--- config.mk ---
export PLATFORM = ihp-sg13g2
export DESIGN_NAME = hazard_ctrl
export DESIGN_NICKNAME = d
export VERILOG_FILES = /design/src/rtl/hazard_ctrl.sv
export SDC_FILE = /design/constraint.sdc
export NUM_CORES = 1
export LEC_CHECK = 0
export BUFFER_PORTS_ARGS = -buffer_cell sg13g2_buf_4
export CORE_AREA = 18 18 81 84
export DETAILED_ROUTE_END_ITERATION = 6
export DIE_AREA = 0 0 99 102
export PLACE_DENSITY_LB_ADDON = 0.1
export SLEW_MARGIN = 20
export SYNTH_ARGS = -nofsm -noshare
export SYNTH_HDL_FRONTEND = slang
export SYNTH_SLANG_ARGS = --single-unit
--- constraint.sdc ---
create_clock -name clk -period 1.48 [get_ports clk]
set_clock_uncertainty 0.05 [all_clocks]
set_input_delay 0.074 -clock clk [delete_from_list [all_inputs] [get_ports clk]]
set_output_delay 0.074 -clock clk [all_outputs]
set_load 0.03 [all_outputs]
--- src/rtl/hazard_ctrl.sv ---
// Pipeline hazard controller: registered E/M/W shadow of in-flight writers drives stall and fwd.
// Build option HAZARD_FWD_EN enables forwarding; without it any E/M dependence stalls.
module hazard_ctrl #(
  parameter int unsigned RA_W = 5,
  parameter int unsigned T_W  = 3
) (
  input  logic            clk,
  input  logic            reset,
  input  logic [RA_W-1:0] D_rs,
  input  logic [RA_W-1:0] D_rt,
  input  logic            D_need_rs,
  input  logic            D_need_rt,
  input  logic [T_W-1:0]  D_Tuse_rs,
  input  logic [T_W-1:0]  D_Tuse_rt,
  input  logic [T_W-1:0]  D_Tnew,
  input  logic [RA_W-1:0] D_wa,
  input  logic            D_we,
  output logic            stall,
  output logic [1:0]      fwd_D_rs,
  output logic [1:0]      fwd_D_rt,
  output logic [1:0]      fwd_E_rs,
  output logic [1:0]      fwd_E_rt,
  output logic            fwd_M_rt
);

  typedef struct packed {
    logic [RA_W-1:0] wa;
    logic            we;
    logic [T_W-1:0]  tnew;
    logic [RA_W-1:0] rs;
    logic [RA_W-1:0] rt;
  } stage_t;

  stage_t e_q, m_q, w_q;
  stage_t e_d, m_d, w_d;

  function automatic logic [T_W-1:0] dec_sat(input logic [T_W-1:0] t);
    return (t == '0) ? '0 : t - T_W'(1);
  endfunction

  // $0 is hard-wired, so a stage writing it never produces a dependence.
  function automatic logic hit(input stage_t s, input logic [RA_W-1:0] ra);
    return s.we && (s.wa != '0) && (s.wa == ra);
  endfunction

  always_comb begin
    e_d = '0;
    if (!stall) begin
      e_d.wa   = D_wa;
      e_d.we   = D_we;
      e_d.tnew = D_Tnew;
      e_d.rs   = D_rs;
      e_d.rt   = D_rt;
    end
    m_d      = e_q;
    m_d.tnew = dec_sat(e_q.tnew);
    w_d      = m_q;
    w_d.tnew = dec_sat(m_q.tnew);
  end

  always_ff @(posedge clk) begin
    if (!reset) begin
      e_q <= '0;
      m_q <= '0;
      w_q <= '0;
    end else begin
      e_q <= e_d;
      m_q <= m_d;
      w_q <= w_d;
    end
  end

  logic e_rs, m_rs, e_rt, m_rt;
  assign e_rs = D_need_rs && hit(e_q, D_rs);
  assign m_rs = D_need_rs && hit(m_q, D_rs);
  assign e_rt = D_need_rt && hit(e_q, D_rt);
  assign m_rt = D_need_rt && hit(m_q, D_rt);

  logic unused_sig;
  assign unused_sig = ^{D_Tuse_rs, D_Tuse_rt, w_q, m_q.rs, m_q.rt};

`ifdef HAZARD_FWD_EN
  // Nearest stage whose result already exists wins; a pending younger writer is skipped.
  function automatic logic [1:0] d_sel(input logic he, input logic hm, input logic hw,
                                       input logic [T_W-1:0] te, input logic [T_W-1:0] tm,
                                       input logic [T_W-1:0] tw);
    if (he && (te == '0)) return 2'd1;
    else if (hm && (tm == '0)) return 2'd2;
    else if (hw && (tw == '0)) return 2'd3;
    else return 2'd0;
  endfunction

  function automatic logic [1:0] e_sel(input stage_t m, input stage_t w,
                                       input logic [RA_W-1:0] ra);
    if (hit(m, ra) && (m.tnew == '0)) return 2'd2;
    else if (hit(w, ra)) return 2'd3;
    else return 2'd0;
  endfunction

  logic w_rs, w_rt;
  assign w_rs = D_need_rs && hit(w_q, D_rs);
  assign w_rt = D_need_rt && hit(w_q, D_rt);

  always_comb begin
    stall = (e_rs && (e_q.tnew > D_Tuse_rs)) || (m_rs && (m_q.tnew > D_Tuse_rs)) ||
            (e_rt && (e_q.tnew > D_Tuse_rt)) || (m_rt && (m_q.tnew > D_Tuse_rt));
    fwd_D_rs = d_sel(e_rs, m_rs, w_rs, e_q.tnew, m_q.tnew, w_q.tnew);
    fwd_D_rt = d_sel(e_rt, m_rt, w_rt, e_q.tnew, m_q.tnew, w_q.tnew);
    fwd_E_rs = e_sel(m_q, w_q, e_q.rs);
    fwd_E_rt = e_sel(m_q, w_q, e_q.rt);
    fwd_M_rt = hit(w_q, m_q.rt);
  end
`else
  // GRF write-through covers W, so only E and M can hold a value D cannot see yet.
  always_comb begin
    stall    = e_rs || m_rs || e_rt || m_rt;
    fwd_D_rs = 2'd0;
    fwd_D_rt = 2'd0;
    fwd_E_rs = 2'd0;
    fwd_E_rt = 2'd0;
    fwd_M_rt = 1'b0;
  end
`endif

endmodule

==> results of run 1 <==
[critical path: cells and delay by family (launching register included)]
kind            cells  cell delay [ns]
buf+inv             1             0.10
flops               1             0.22
simple gates        3             0.40
compound gates      1             0.17
xor+xnor            1             0.12
[Yosys cell counts]
| cell | instances |
|---|---|
| nand2_1 | 6 |
| xor2_1 | 16 |
| nand3_1 | 4 |
| dfrbpq_1 | 12 |
| tielo | 1 |
| nor3_1 | 6 |
| xnor2_1 | 4 |
| or4_2 | 1 |
| tiehi | 1 |
| a21oi_2 | 2 |
| or2_1 | 1 |
| or4_1 | 1 |
| and2_1 | 6 |
| nor4_2 | 4 |
| o21ai_1 | 2 |
| buf_1 | 10 |
[registers in the layout, summed over array words and instances (netlist names)]
name / count
e_q: 6
m_q: 6
[cell type report]
class / instances / share of cell area (%)
clock buffer: 3 / 1.48
multi-input combinational: 53 / 35.5
sequential: 12 / 32.0
tie: 21 / 8.29
timing repair buffer: 30 / 22.7
[what timing repair did]
action	CTS	global route
endpoints found under the hold margin	6	0
hold buffers	6	0
setup buffers	0	3
setup endpoints to repair	0	1
[metal layers]
metal / routed length, um / vias to the layer above / part of all wire [%] / track usage, %
Metal5: 0 / - / 0 / 0
Metal1: - / 323 / - / -
Metal2: 1350 / 230 / 55 / 9.87
Metal4: 3 / 0 / 0.12 / 0
Metal3: 1110 / 2 / 45 / 5.17
[power by group through the flow]
| stage | sequential, uW | combinational (uW) | clock [uW] |
|---|---|---|---|
| after floorplan | 466 | 63.6 | 0 |
| after global placement | 470 | 96.1 | 0 |
| after detailed placement | 470 | 96.3 | 0 |
| after CTS | 462 | 106 | 108 |
| after global routing | 462 | 117 | 121 |
| final | 462 | 108 | 103 |
[worst paths after layout]
kind | from | to | slack [ns] | depth (start not counted)
max | m_q[16] | stall | 0.16 | 6
max reg2reg | e_q[17] | e_q[13] | 0.34 | 6
min reg2reg | e_q[13] | m_q[13] | 0.24 | 1
min | reset | e_q[18] | 0.02 | 3
[per-stage QoR]
step	hold slack, ns	util (%)
floorplan	0.108	-
global placement	0.181	42.2
detailed placement	0.179	42.2
CTS	0.0130	45.3
global route	0.00941	45.8
finish	0.0181	45.8
[cell families (layout without fill, tap and decap cells)]
kind of cell | Yosys count | count (layout) | synth area share [%]
AND/OR/NAND/NOR | 29 | 29 | 23.8
XOR/XNOR | 20 | 20 | 21.9
flip-flops | 12 | 12 | 44.3
buffers and inverters | 10 | 33 | 5.46
AO/OA/AOI/OAI | 4 | 4 | 3.55
other | 2 | 21 | 1.09
==> key figures, run 1 <==
Run status
  – Status: complete, no violations

Synth
  – Post-Syn Instances: 77
  – Synth area leaders: dfrbpq_1, xor2_1, nor4_2
  – Sequential share of the synthesized area: 44.3%
  – Post-synth top area cell: dfrbpq_1
  – Synth cell types: 16
  – Mapped cell area: 1330 um^2
  – Avg Inst Size Synth: 17.2 um^2
  – Share of the synthesized area in the top cell type: 44.3%
  – Synth warn: 1
  – FF+latch count, synth: 12

Critical path
  – Worst EP arrival: 1.19 ns
  – Slowest-stage cell, CP: dfrbpq_1
  – Critical Path RT: 1.36 ns
  – CP startpoint kind: flop
  – Crit path kind: flop to output port
  – Worst Path Max Fanout: 7
  – CP Capture Type: output port
  – Cell breakdown of the critical path: xor2_1, nor4_2, nand3_1, a21oi_2, or2_1, buf_4
  – CP max stage delay: 0.22 ns

Detailed routing
  – Total Wirelength: 2.47 mm
  – Number of antenna-violating nets in the routed design: 0
  – DR vias: 555
  – Post-DR wirelength/cell: 20.8 um
  – DR vias/cell: 4.66
  – 1st-pass router iterations: 3
  – Starting DRT DRC Count: 32
  – DR DRC count: 0

Layout
  – Synth-to-Final Area Change: 38.4%
  – Reg area: 588 um^2
  – Commonest non-fill, non-tap cells in the layout: buf_4, xor2_1, dfrbpq_1, tiehi, tielo
  – Ratio of cells with drive above 1 in the final layout: 25.2%
  – Post-route cell area: 1840 um^2
  – Fillers: 241
  – N_diodes: 0
  – Layout Nets: 150
  – Most common cell after layout, fill and taps aside: buf_4
  – Area occupied by multi-input gates: 653 um^2
  – Layout Cells excl Fill: 119

Placed design
  – Dpl cell area: 1690 um^2
  – Inst Count DP: 107
  – Final HPWL DP: 2.05 mm
  – Pre-CTS setup slack: 0.319 ns
  – GP Congestion: 0.493
  – Port Buffers: 20

STA
  – Max Fclk: 760 MHz
  – Max-fanout violation count: 0
  – Worst Slack Setup Final: 0.164 ns
  – Worst Tran Pin Value: 0.155 ns
  – Slew Limit Fails: 0
  – Fin crit period: 1.32 ns
  – Setup TNS: 0 ns
  – RSZ-0062 raised after global routing: no
  – Slew HR: 93.8%
  – Final Hold Fails: 0
  – Final period utilization: 89.0%
  – Setup violators final: 0

Global routing
  – Antenna violations before repair: 0
  – Largest net degree at the start of global routing: 8
  – Total gr overflow: 0
  – Overall Global Routing Usage: 3.64%
  – Via count of the first global-routing pass: 624
  – First-pass GRT wire length: 3.86 mm

Pwr
  – Internal Power: 551 uW
  – Net switching power: 122 uW
  – Net Sw Frac: 18.1%
  – Total power: 673 uW
  – Seq pwr share: 68.6%
  – Comb pwr share: 16.1%
  – Leakage power: 0.147 uW
  – Cell Pwr Density: 366 nW/um^2
  – Clock group share of total power: 15.3%
  – VDD IR max: 2.60 mV

Die
  – Die H: 102 um
  – Die area: 10,100 um^2
  – Row count: 17
  – Initial Util: 33.1%
  – Num ports: 39
  – Area of the core: 4010 um^2
  – N_taps: 0
  – Width of the die: 99 um

Clock network
  – CTS buffer count: 3
  – Clk slew on worst S/H paths: 0.06 ns
  – H-tree depth reported by CTS: 1
  – # clock sinks: 12
  – Number of gates resized after cts: 0
  – CTS Root Buffer Type: buf_2
  – Clk Latency, worst-skew pair: 0.17 ns
  – CTS max path bufs: 2
  – CTS tree: done

Hold path
  – Hold crit path type: input port to flop

Flow run
  – Max-capacitance violation count: 0
Note: power is estimated with default switching activity, not from simulation.
==> run 2, diff against run 1 <==
Settings changed: ABC_AREA set to 1, CORE_AREA 18 18 81 84 to 20 20 83 86, DIE_AREA 0 0 99 102 to 0 0 103 106.
==> run 2 against run 1 <==
  * First-iteration DRC count is 78% lower
  * Combinational power rose by 9%
  * Area after synthesis rose by 6.7%
  * Sequential cell count did not move
  * Routed wire length is 2.4% lower
  * Core utilization is 4.6 points higher
  * Setup slack improved by 0.19 ns
  * Largest power group unchanged
==> key figures, run 2 <==
Run status
  – Status: complete, no violations (unchanged)

Clock network
  – Clk slew on worst S/H paths: 0.06 ns (about the same)
  – CTS max path bufs: 2 (unchanged)
  – H-tree depth reported by CTS: 1 (unchanged)
  – Clk Latency, worst-skew pair: 0.16 ns (was 0.17 ns)
  – CTS buffer count: 3 (unchanged)
  – CTS tree: done (unchanged)
  – # clock sinks: 12 (unchanged)
  – CTS Root Buffer Type: buf_2 (unchanged)

Synth
  – Post-Syn Instances: 98 (was 77)
  – Main flop type after synthesis: dfrbpq_1 (unchanged)
  – Avg Inst Size Synth: 14.5 um^2 (was 17.2 um^2)
  – Synth warn: 1 (unchanged)
  – Synth cell types: 15 (was 16)
  – Synth area leaders: dfrbpq_1, xnor2_1, xor2_1 (was dfrbpq_1, xor2_1, nor4_2)
  – FF+latch count, synth: 12 (unchanged)
  – Post-synth top area cell: dfrbpq_1 (unchanged)
  – Post-synth top cells: dfrbpq_1, nand2_1, xnor2_1 (was xor2_1, dfrbpq_1, buf_1)
  – Mapped cell area: 1420 um^2 (was 1330 um^2)
  – Share of the synthesized area in the top cell type: 41.5% (was 44.3%)
  – Sequential share of the synthesized area: 41.5% (was 44.3%)

Flow run
  – Max-capacitance violation count: 0 (unchanged)

Critical path
  – CP Capture Type: output port (unchanged)
  – Critical Path RT: 1.36 ns (about the same)
  – RR Startpoint: e_q[15] (was e_q[17])
  – CP startpoint kind: flop (unchanged)
  – Crit path kind: flop to output port (unchanged)
  – FF-to-FF End: e_q[13] (unchanged)
  – Worst Path Max Fanout: 4 (was 7)
  – Reg2reg path depth: 9 (was 6)
  – Worst EP arrival: 1.00 ns (was 1.19 ns)
  – R2R setup slack: 0.40 ns (was 0.34 ns)

Die
  – Num ports: 39 (unchanged)
  – Die H: 106 um (was 102 um)
  – Row count: 16 (was 17)
  – N_taps: 0 (unchanged)
  – Width of the die: 103 um (was 99 um)
  – Die area: 10,900 um^2 (was 10,100 um^2)
  – Initial Util: 37.5% (was 33.1%)
  – Area of the core: 3770 um^2 (was 4010 um^2)

Placed design
  – GP Congestion: 0.511 (was 0.493)
  – Dpl cell area: 1780 um^2 (was 1690 um^2)
  – Port Buffers: 20 (unchanged)
  – Inst Count DP: 128 (was 107)
  – Final HPWL DP: 2.14 mm (was 2.05 mm)

Pwr
  – Total power: 679 uW (was 673 uW)
  – Cell Pwr Density: 356 nW/um^2 (was 366 nW/um^2)
  – VDD IR max: 3.61 mV (was 2.60 mV)
  – Leakage power: 0.128 uW (was 0.147 uW)

Global routing
  – First-pass GRT wire length: 3.87 mm (was 3.86 mm)
  – Via count of the first global-routing pass: 628 (was 624)
  – Largest net degree at the start of global routing: 8 (unchanged)
  – Total gr overflow: 0 (unchanged)
  – Antenna violations before repair: 0 (unchanged)
  – Overall Global Routing Usage: 3.42% (was 3.64%)

Detailed routing
  – DR vias: 570 (was 555)
  – DR vias/cell: 4.16 (was 4.66)
  – Total Wirelength: 2.41 mm (was 2.47 mm)
  – DR DRC count: 0 (unchanged)
  – Number of antenna-violating nets in the routed design: 0 (unchanged)
  – Post-DR wirelength/cell: 17.6 um (was 20.8 um)
  – 1st-pass router iterations: 2 (was 3)
  – Starting DRT DRC Count: 7 (was 32)

STA
  – Hold WS: 0.0159 ns (was 0.0181 ns)
  – Slew Limit Fails: 0 (unchanged)
  – Final Hold Fails: 0 (unchanged)
  – Final period utilization: 76.1% (was 89.0%)
  – Fin crit period: 1.13 ns (was 1.32 ns)
  – Setup violators final: 0 (unchanged)
  – Slew HR: 91.4% (was 93.8%)
  – Max-fanout violation count: 0 (unchanged)
  – Max Fclk: 888 MHz (was 760 MHz)
  – RSZ-0062 raised after global routing: no (unchanged)
  – Setup TNS: 0 ns (unchanged)
  – Worst Tran Pin Value: 0.216 ns (was 0.155 ns)

Layout
  – Top flop regs: e_q (6), m_q (6) (unchanged)
  – Ratio of cells with drive above 1 in the final layout: 27.0% (was 25.2%)
  – Commonest non-fill, non-tap cells in the layout: buf_4, nand2_1, dfrbpq_1, tiehi, xnor2_1 (was buf_4, xor2_1, dfrbpq_1, tiehi, tielo)
  – Layout Nets: 168 (was 150)
  – Most common cell after layout, fill and taps aside: buf_4 (unchanged)
  – Post-route cell area: 1910 um^2 (was 1840 um^2)
  – Fillers: 223 (was 241)
  – Synth-to-Final Area Change: 34.4% (was 38.4%)
  – Layout Cells excl Fill: 137 (was 119)
  – N_diodes: 0 (unchanged)

Hold path
  – Hold Path Sink: m_q[18] (was e_q[18])
  – WHS Path Cells: 3 (unchanged)
  – Hold crit path type: input port to flop (unchanged)
  – Worst Min Path Start: reset (unchanged)
run 2: metrics by stage:
step           utilization (%)  setup slack, ns
6_report                  50.5            0.354
5_1_grt                   50.5            0.223
4_1_cts                   49.6            0.331
3_5_place_dp              47.2            0.401
3_3_place_gp              47.2            0.423
2_1_floorplan                -            0.569
run 2: worst max path at each step:
stage | slack (ns) | endpoint | start | cells after the start
floorplan | 0.57 | e_q[13] | e_q[15] | 9
global placement | 0.42 | e_q[14] | e_q[15] | 9
detailed placement | 0.40 | e_q[13] | e_q[15] | 9
CTS | 0.33 | stall | e_q[16] | 8
global route | 0.22 | e_q[17] | e_q[15] | 9
finish | 0.35 | stall | e_q[16] | 8
run 2: timing repair:
item	4_1_cts	5_1_grt
setup buffers	0	0
hold buffers	4	2
hold endpoints to repair	4	2
gates resized for setup	0	0
run 2: cells by family (layout without fill, tap and decap cells):
group	count (synthesis)	in the layout	synth area share [%]
buffers and inverters	18	38	8.07
other	2	21	1.02
flip-flops	12	12	41.5
XOR/XNOR	19	19	19.5
AND/OR/NAND/NOR	47	47	30.0
run 2: layout make-up:
cell class / count / area [um^2] / area share, %
multi-input cells: 66 / 700 / 36.8
flip-flops and latches: 12 / 588 / 30.9
repair buffers: 26 / 388 / 20.4
tie cells: 21 / 152 / 8.00
inverters: 9 / 49.0 / 2.57
clock buffers: 3 / 27.2 / 1.43
run 2: worst max-delay path, stage by stage (launching register included):
cell	delay, ns
dfrbpq_1	0.25
xnor2_1	0.12
nand2_1	0.06
nor2_1	0.08
nand3_1	0.10
nand2_2	0.05
nand2_2	0.05
nand2_1	0.04
buf_4	0.11
run 2: power breakdown:
group | total, uW | internal, uW | switching (uW)
clock network | 98.3 | 40.4 | 57.8
registers | 462 | 451 | 11.0
logic | 118 | 66.2 | 52.1
total | 679 | 558 | 121
run 2: layer usage:
layer | GRT usage, % | routed length, um | part of all wire [%]
Metal4 | 0 | 0 | 0
Metal3 | 5.27 | 1160 | 48
Metal5 | 0 | 0 | 0
Metal2 | 8.97 | 1250 | 52
==> run 3, diff against run 2 <==
Clock period 1.48 ns to 0.9 ns, I/O delays scaled along.
==> run 3 against run 2 <==
  * The run now ends with negative setup slack unresolved
  * Cell count increased by 5.8%
  * Core utilization increased by 3.1 points
  * Final area increased by 6.2%
  * Global-route usage increased by 0.34 points
  * Setup slack got worse by 0.56 ns
  * Sequential share of layout area decreased by 0.90 points
  * Clock power increased by 88%
  * First-iteration DRC count increased to 3.0 times the previous value
  * Combinational power increased by 77%
  * Largest power group unchanged
  * Total power increased by 71%
  * Critical path type unchanged
  * Register-to-register slack got worse by 0.54 ns
  * Hold slack improved by 0.12 ns
==> key figures, run 3 (synthesized netlist as in run 2, its figures left out) <==
Critical path
  – CP startpoint kind: flop (unchanged)
  – CP Capture Type: output port (unchanged)
  – Worst EP arrival: 1.02 ns (was 1.00 ns)
  – Critical Path RT: 0.81 ns (was 1.36 ns)
  – Worst Path Max Fanout: 4 (unchanged)
  – Crit path kind: flop to output port (unchanged)

Pwr
  – Total power: 1160 uW (was 679 uW)
  – VDD IR max: 2.84 mV (was 3.61 mV)
  – Net switching power: 214 uW (was 121 uW)
  – Cell Pwr Density: 573 nW/um^2 (was 356 nW/um^2)
  – Net Sw Frac: 18.5% (was 17.8%)
  – Leakage power: 0.120 uW (was 0.128 uW)
  – Clock group share of total power: 15.9% (was 14.5%)
  – Internal Power: 945 uW (was 558 uW)
  – Seq pwr share: 66.0% (was 68.1%)
  – Comb pwr share: 18.0% (was 17.4%)

STA
  – Max-fanout violation count: 0 (unchanged)
  – Worst Tran Pin Value: 0.135 ns (was 0.216 ns)
  – RSZ-0062 raised after global routing: yes (was no)
  – Slew Limit Fails: 0 (unchanged)
  – Slew HR: 94.6% (was 91.4%)
  – Final period utilization: 123%
  – Fin crit period: 1.11 ns
  – Hold WS: 0.134 ns (was 0.0159 ns)
  – Setup violators final: 7 (was 0)
  – Final Hold Fails: 0 (unchanged)
  – Max Fclk: 901 MHz
  – Worst Slack Setup Final: -0.210 ns (was 0.354 ns)

Clock network
  – CTS Root Buffer Type: buf_2 (unchanged)
  – Clk slew on worst S/H paths: 0.07 ns (was 0.06 ns)
  – CTS tree: done (unchanged)
  – CTS buffer count: 3 (unchanged)
  – Clk Latency, worst-skew pair: 0.17 ns (was 0.16 ns)
  – # clock sinks: 12 (unchanged)
  – H-tree depth reported by CTS: 1 (unchanged)
  – CTS max path bufs: 2 (unchanged)

Die
  – Num ports: 39 (unchanged)
  – Area of the core: 3770 um^2 (unchanged)
  – Initial Util: 37.5% (unchanged)
  – Width of the die: 103 um (unchanged)
  – Die area: 10,900 um^2 (unchanged)
  – N_taps: 0 (unchanged)
  – Die H: 106 um (unchanged)
  – Row count: 16 (unchanged)

Run status
  – Failing checks: negative setup slack
  – Status: complete, but fails checks (was complete, no violations)

Layout
  – Synth-to-Final Area Change: 42.8% (was 34.4%)
  – N_diodes: 0 (unchanged)
  – Commonest non-fill, non-tap cells in the layout: buf_4, tiehi, xnor2_1, nand2_1 (was buf_4, nand2_1, dfrbpq_1, tiehi, xnor2_1)
  – Fillers: 230 (was 223)
  – Layout Cells excl Fill: 145 (was 137)
  – Ratio of cells with drive above 1 in the final layout: 35.9% (was 27.0%)
  – Most common cell after layout, fill and taps aside: buf_4 (unchanged)
  – Top flop regs: e_q (6), m_q (6) (unchanged)
  – Layout Nets: 175 (was 168)

Global routing
  – First-pass GRT wire length: 4.22 mm (was 3.87 mm)
  – Grt Metal3 use: 5.63% (was 5.27%)
  – GR peak layer: Metal2 (unchanged)
  – Overall Global Routing Usage: 3.76% (was 3.42%)
  – Total gr overflow: 0 (unchanged)
  – Metal4 Use GR: 0% (unchanged)
  – Via count of the first global-routing pass: 673 (was 628)
  – Antenna violations before repair: 0 (unchanged)
  – Largest net degree at the start of global routing: 8 (unchanged)
  – Routing usage on Metal2: 10.1% (was 8.97%)

Placed design
  – Inst Count DP: 130 (was 128)
  – Final HPWL DP: 2.19 mm (was 2.14 mm)
  – Pre-CTS setup slack: -0.134 ns (was 0.401 ns)
  – GP Congestion: 0.513 (was 0.511)
  – Port Buffers: 20 (unchanged)

Flow run
  – Max-capacitance violation count: 0 (unchanged)

Detailed routing
  – Total Wirelength: 2.63 mm (was 2.41 mm)
  – Metal4 WL post-DR: 32 um (was 0 um)
  – DR vias/cell: 4.14 (was 4.16)
  – Number of antenna-violating nets in the routed design: 0 (unchanged)
  – Starting DRT DRC Count: 21 (was 7)
  – 1st-pass router iterations: 3 (was 2)
  – Detail Route Metal3 WL: 1.27 mm (was 1.16 mm)
  – Post-DR wirelength/cell: 18.1 um (was 17.6 um)
  – Wl on Metal2: 1.33 mm (was 1.25 mm)
  – DR DRC count: 0 (unchanged)
  – DR vias: 601 (was 570)

Hold path
  – Hold crit path type: input port to flop (unchanged)
==> run 3: routing by layer <==
| layer | share of wire [%] | vias up |
|---|---|---|
| Metal1 | - | 365 |
| Metal2 | 50 | 232 |
| Metal3 | 48 | 4 |
| Metal4 | 1.2 | 0 |
| Metal5 | 0 | - |
==> run 3: area by class of cell <==
class	instances	area, um^2	area share (%)
clock buffers	4	34.5	1.70
inverters	9	49.0	2.42
multi-input cells	66	715	35.3
flip-flops and latches	12	606	30.0
tie cells	21	152	7.53
repair buffers	33	466	23.0
==> run 3: per-stage QoR <==
step | setup TNS [ns] | utilization [%] | instance area [um^2]
CTS | -1.17 | 53.4 | 2010
floorplan | 0 | - | 1570
global route | -1.63 | 53.6 | 2020
global placement | -0.726 | 47.9 | 1810
finish | -0.979 | 53.6 | 2020
detailed placement | -0.765 | 47.9 | 1810
==> run 3: path summary, 6_finish.rpt <==
check                 end  slack [ns]  startpoint  depth (start not counted)
hold / removal    e_q[13]        0.13   D_need_rt                          5
hold reg to reg   m_q[13]        0.23     e_q[13]                          2
setup reg to reg  e_q[17]       -0.14     e_q[18]                          9
setup / recovery    stall       -0.21     e_q[14]                          9
==> run 3: timing repair <==
| action | in CTS | in global routing |
|---|---|---|
| endpoints found under the setup margin | 7 | 7 |
| endpoints found under the hold margin | 12 | 0 |
| pin swaps | 10 | 6 |
| hold buffers | 7 | 0 |
| gates cloned | 0 | 0 |
| setup buffers | 3 | 2 |
| resized for setup | 7 | 1 |
==> run 3: power by group through the flow <==
| stage | clock network (uW) | registers [uW] | logic (uW) |
|---|---|---|---|
| 3_5_place_dp | 0 | 777 | 178 |
| 3_3_place_gp | 0 | 777 | 178 |
| 2_1_floorplan | 0 | 774 | 119 |
| 4_1_cts | 197 | 765 | 206 |
| 6_report | 185 | 766 | 209 |
| 5_1_grt | 221 | 765 | 228 |
==> run 3: critical path, cell delays in order (launching register included) <==
cell,delay [ns]
dfrbpq_2,0.22
xnor2_1,0.10
nand2_1,0.08
nor2_2,0.06
nand3_1,0.10
nand2_2,0.05
nand2_2,0.05
buf_2,0.08
nand2_2,0.04
buf_8,0.08
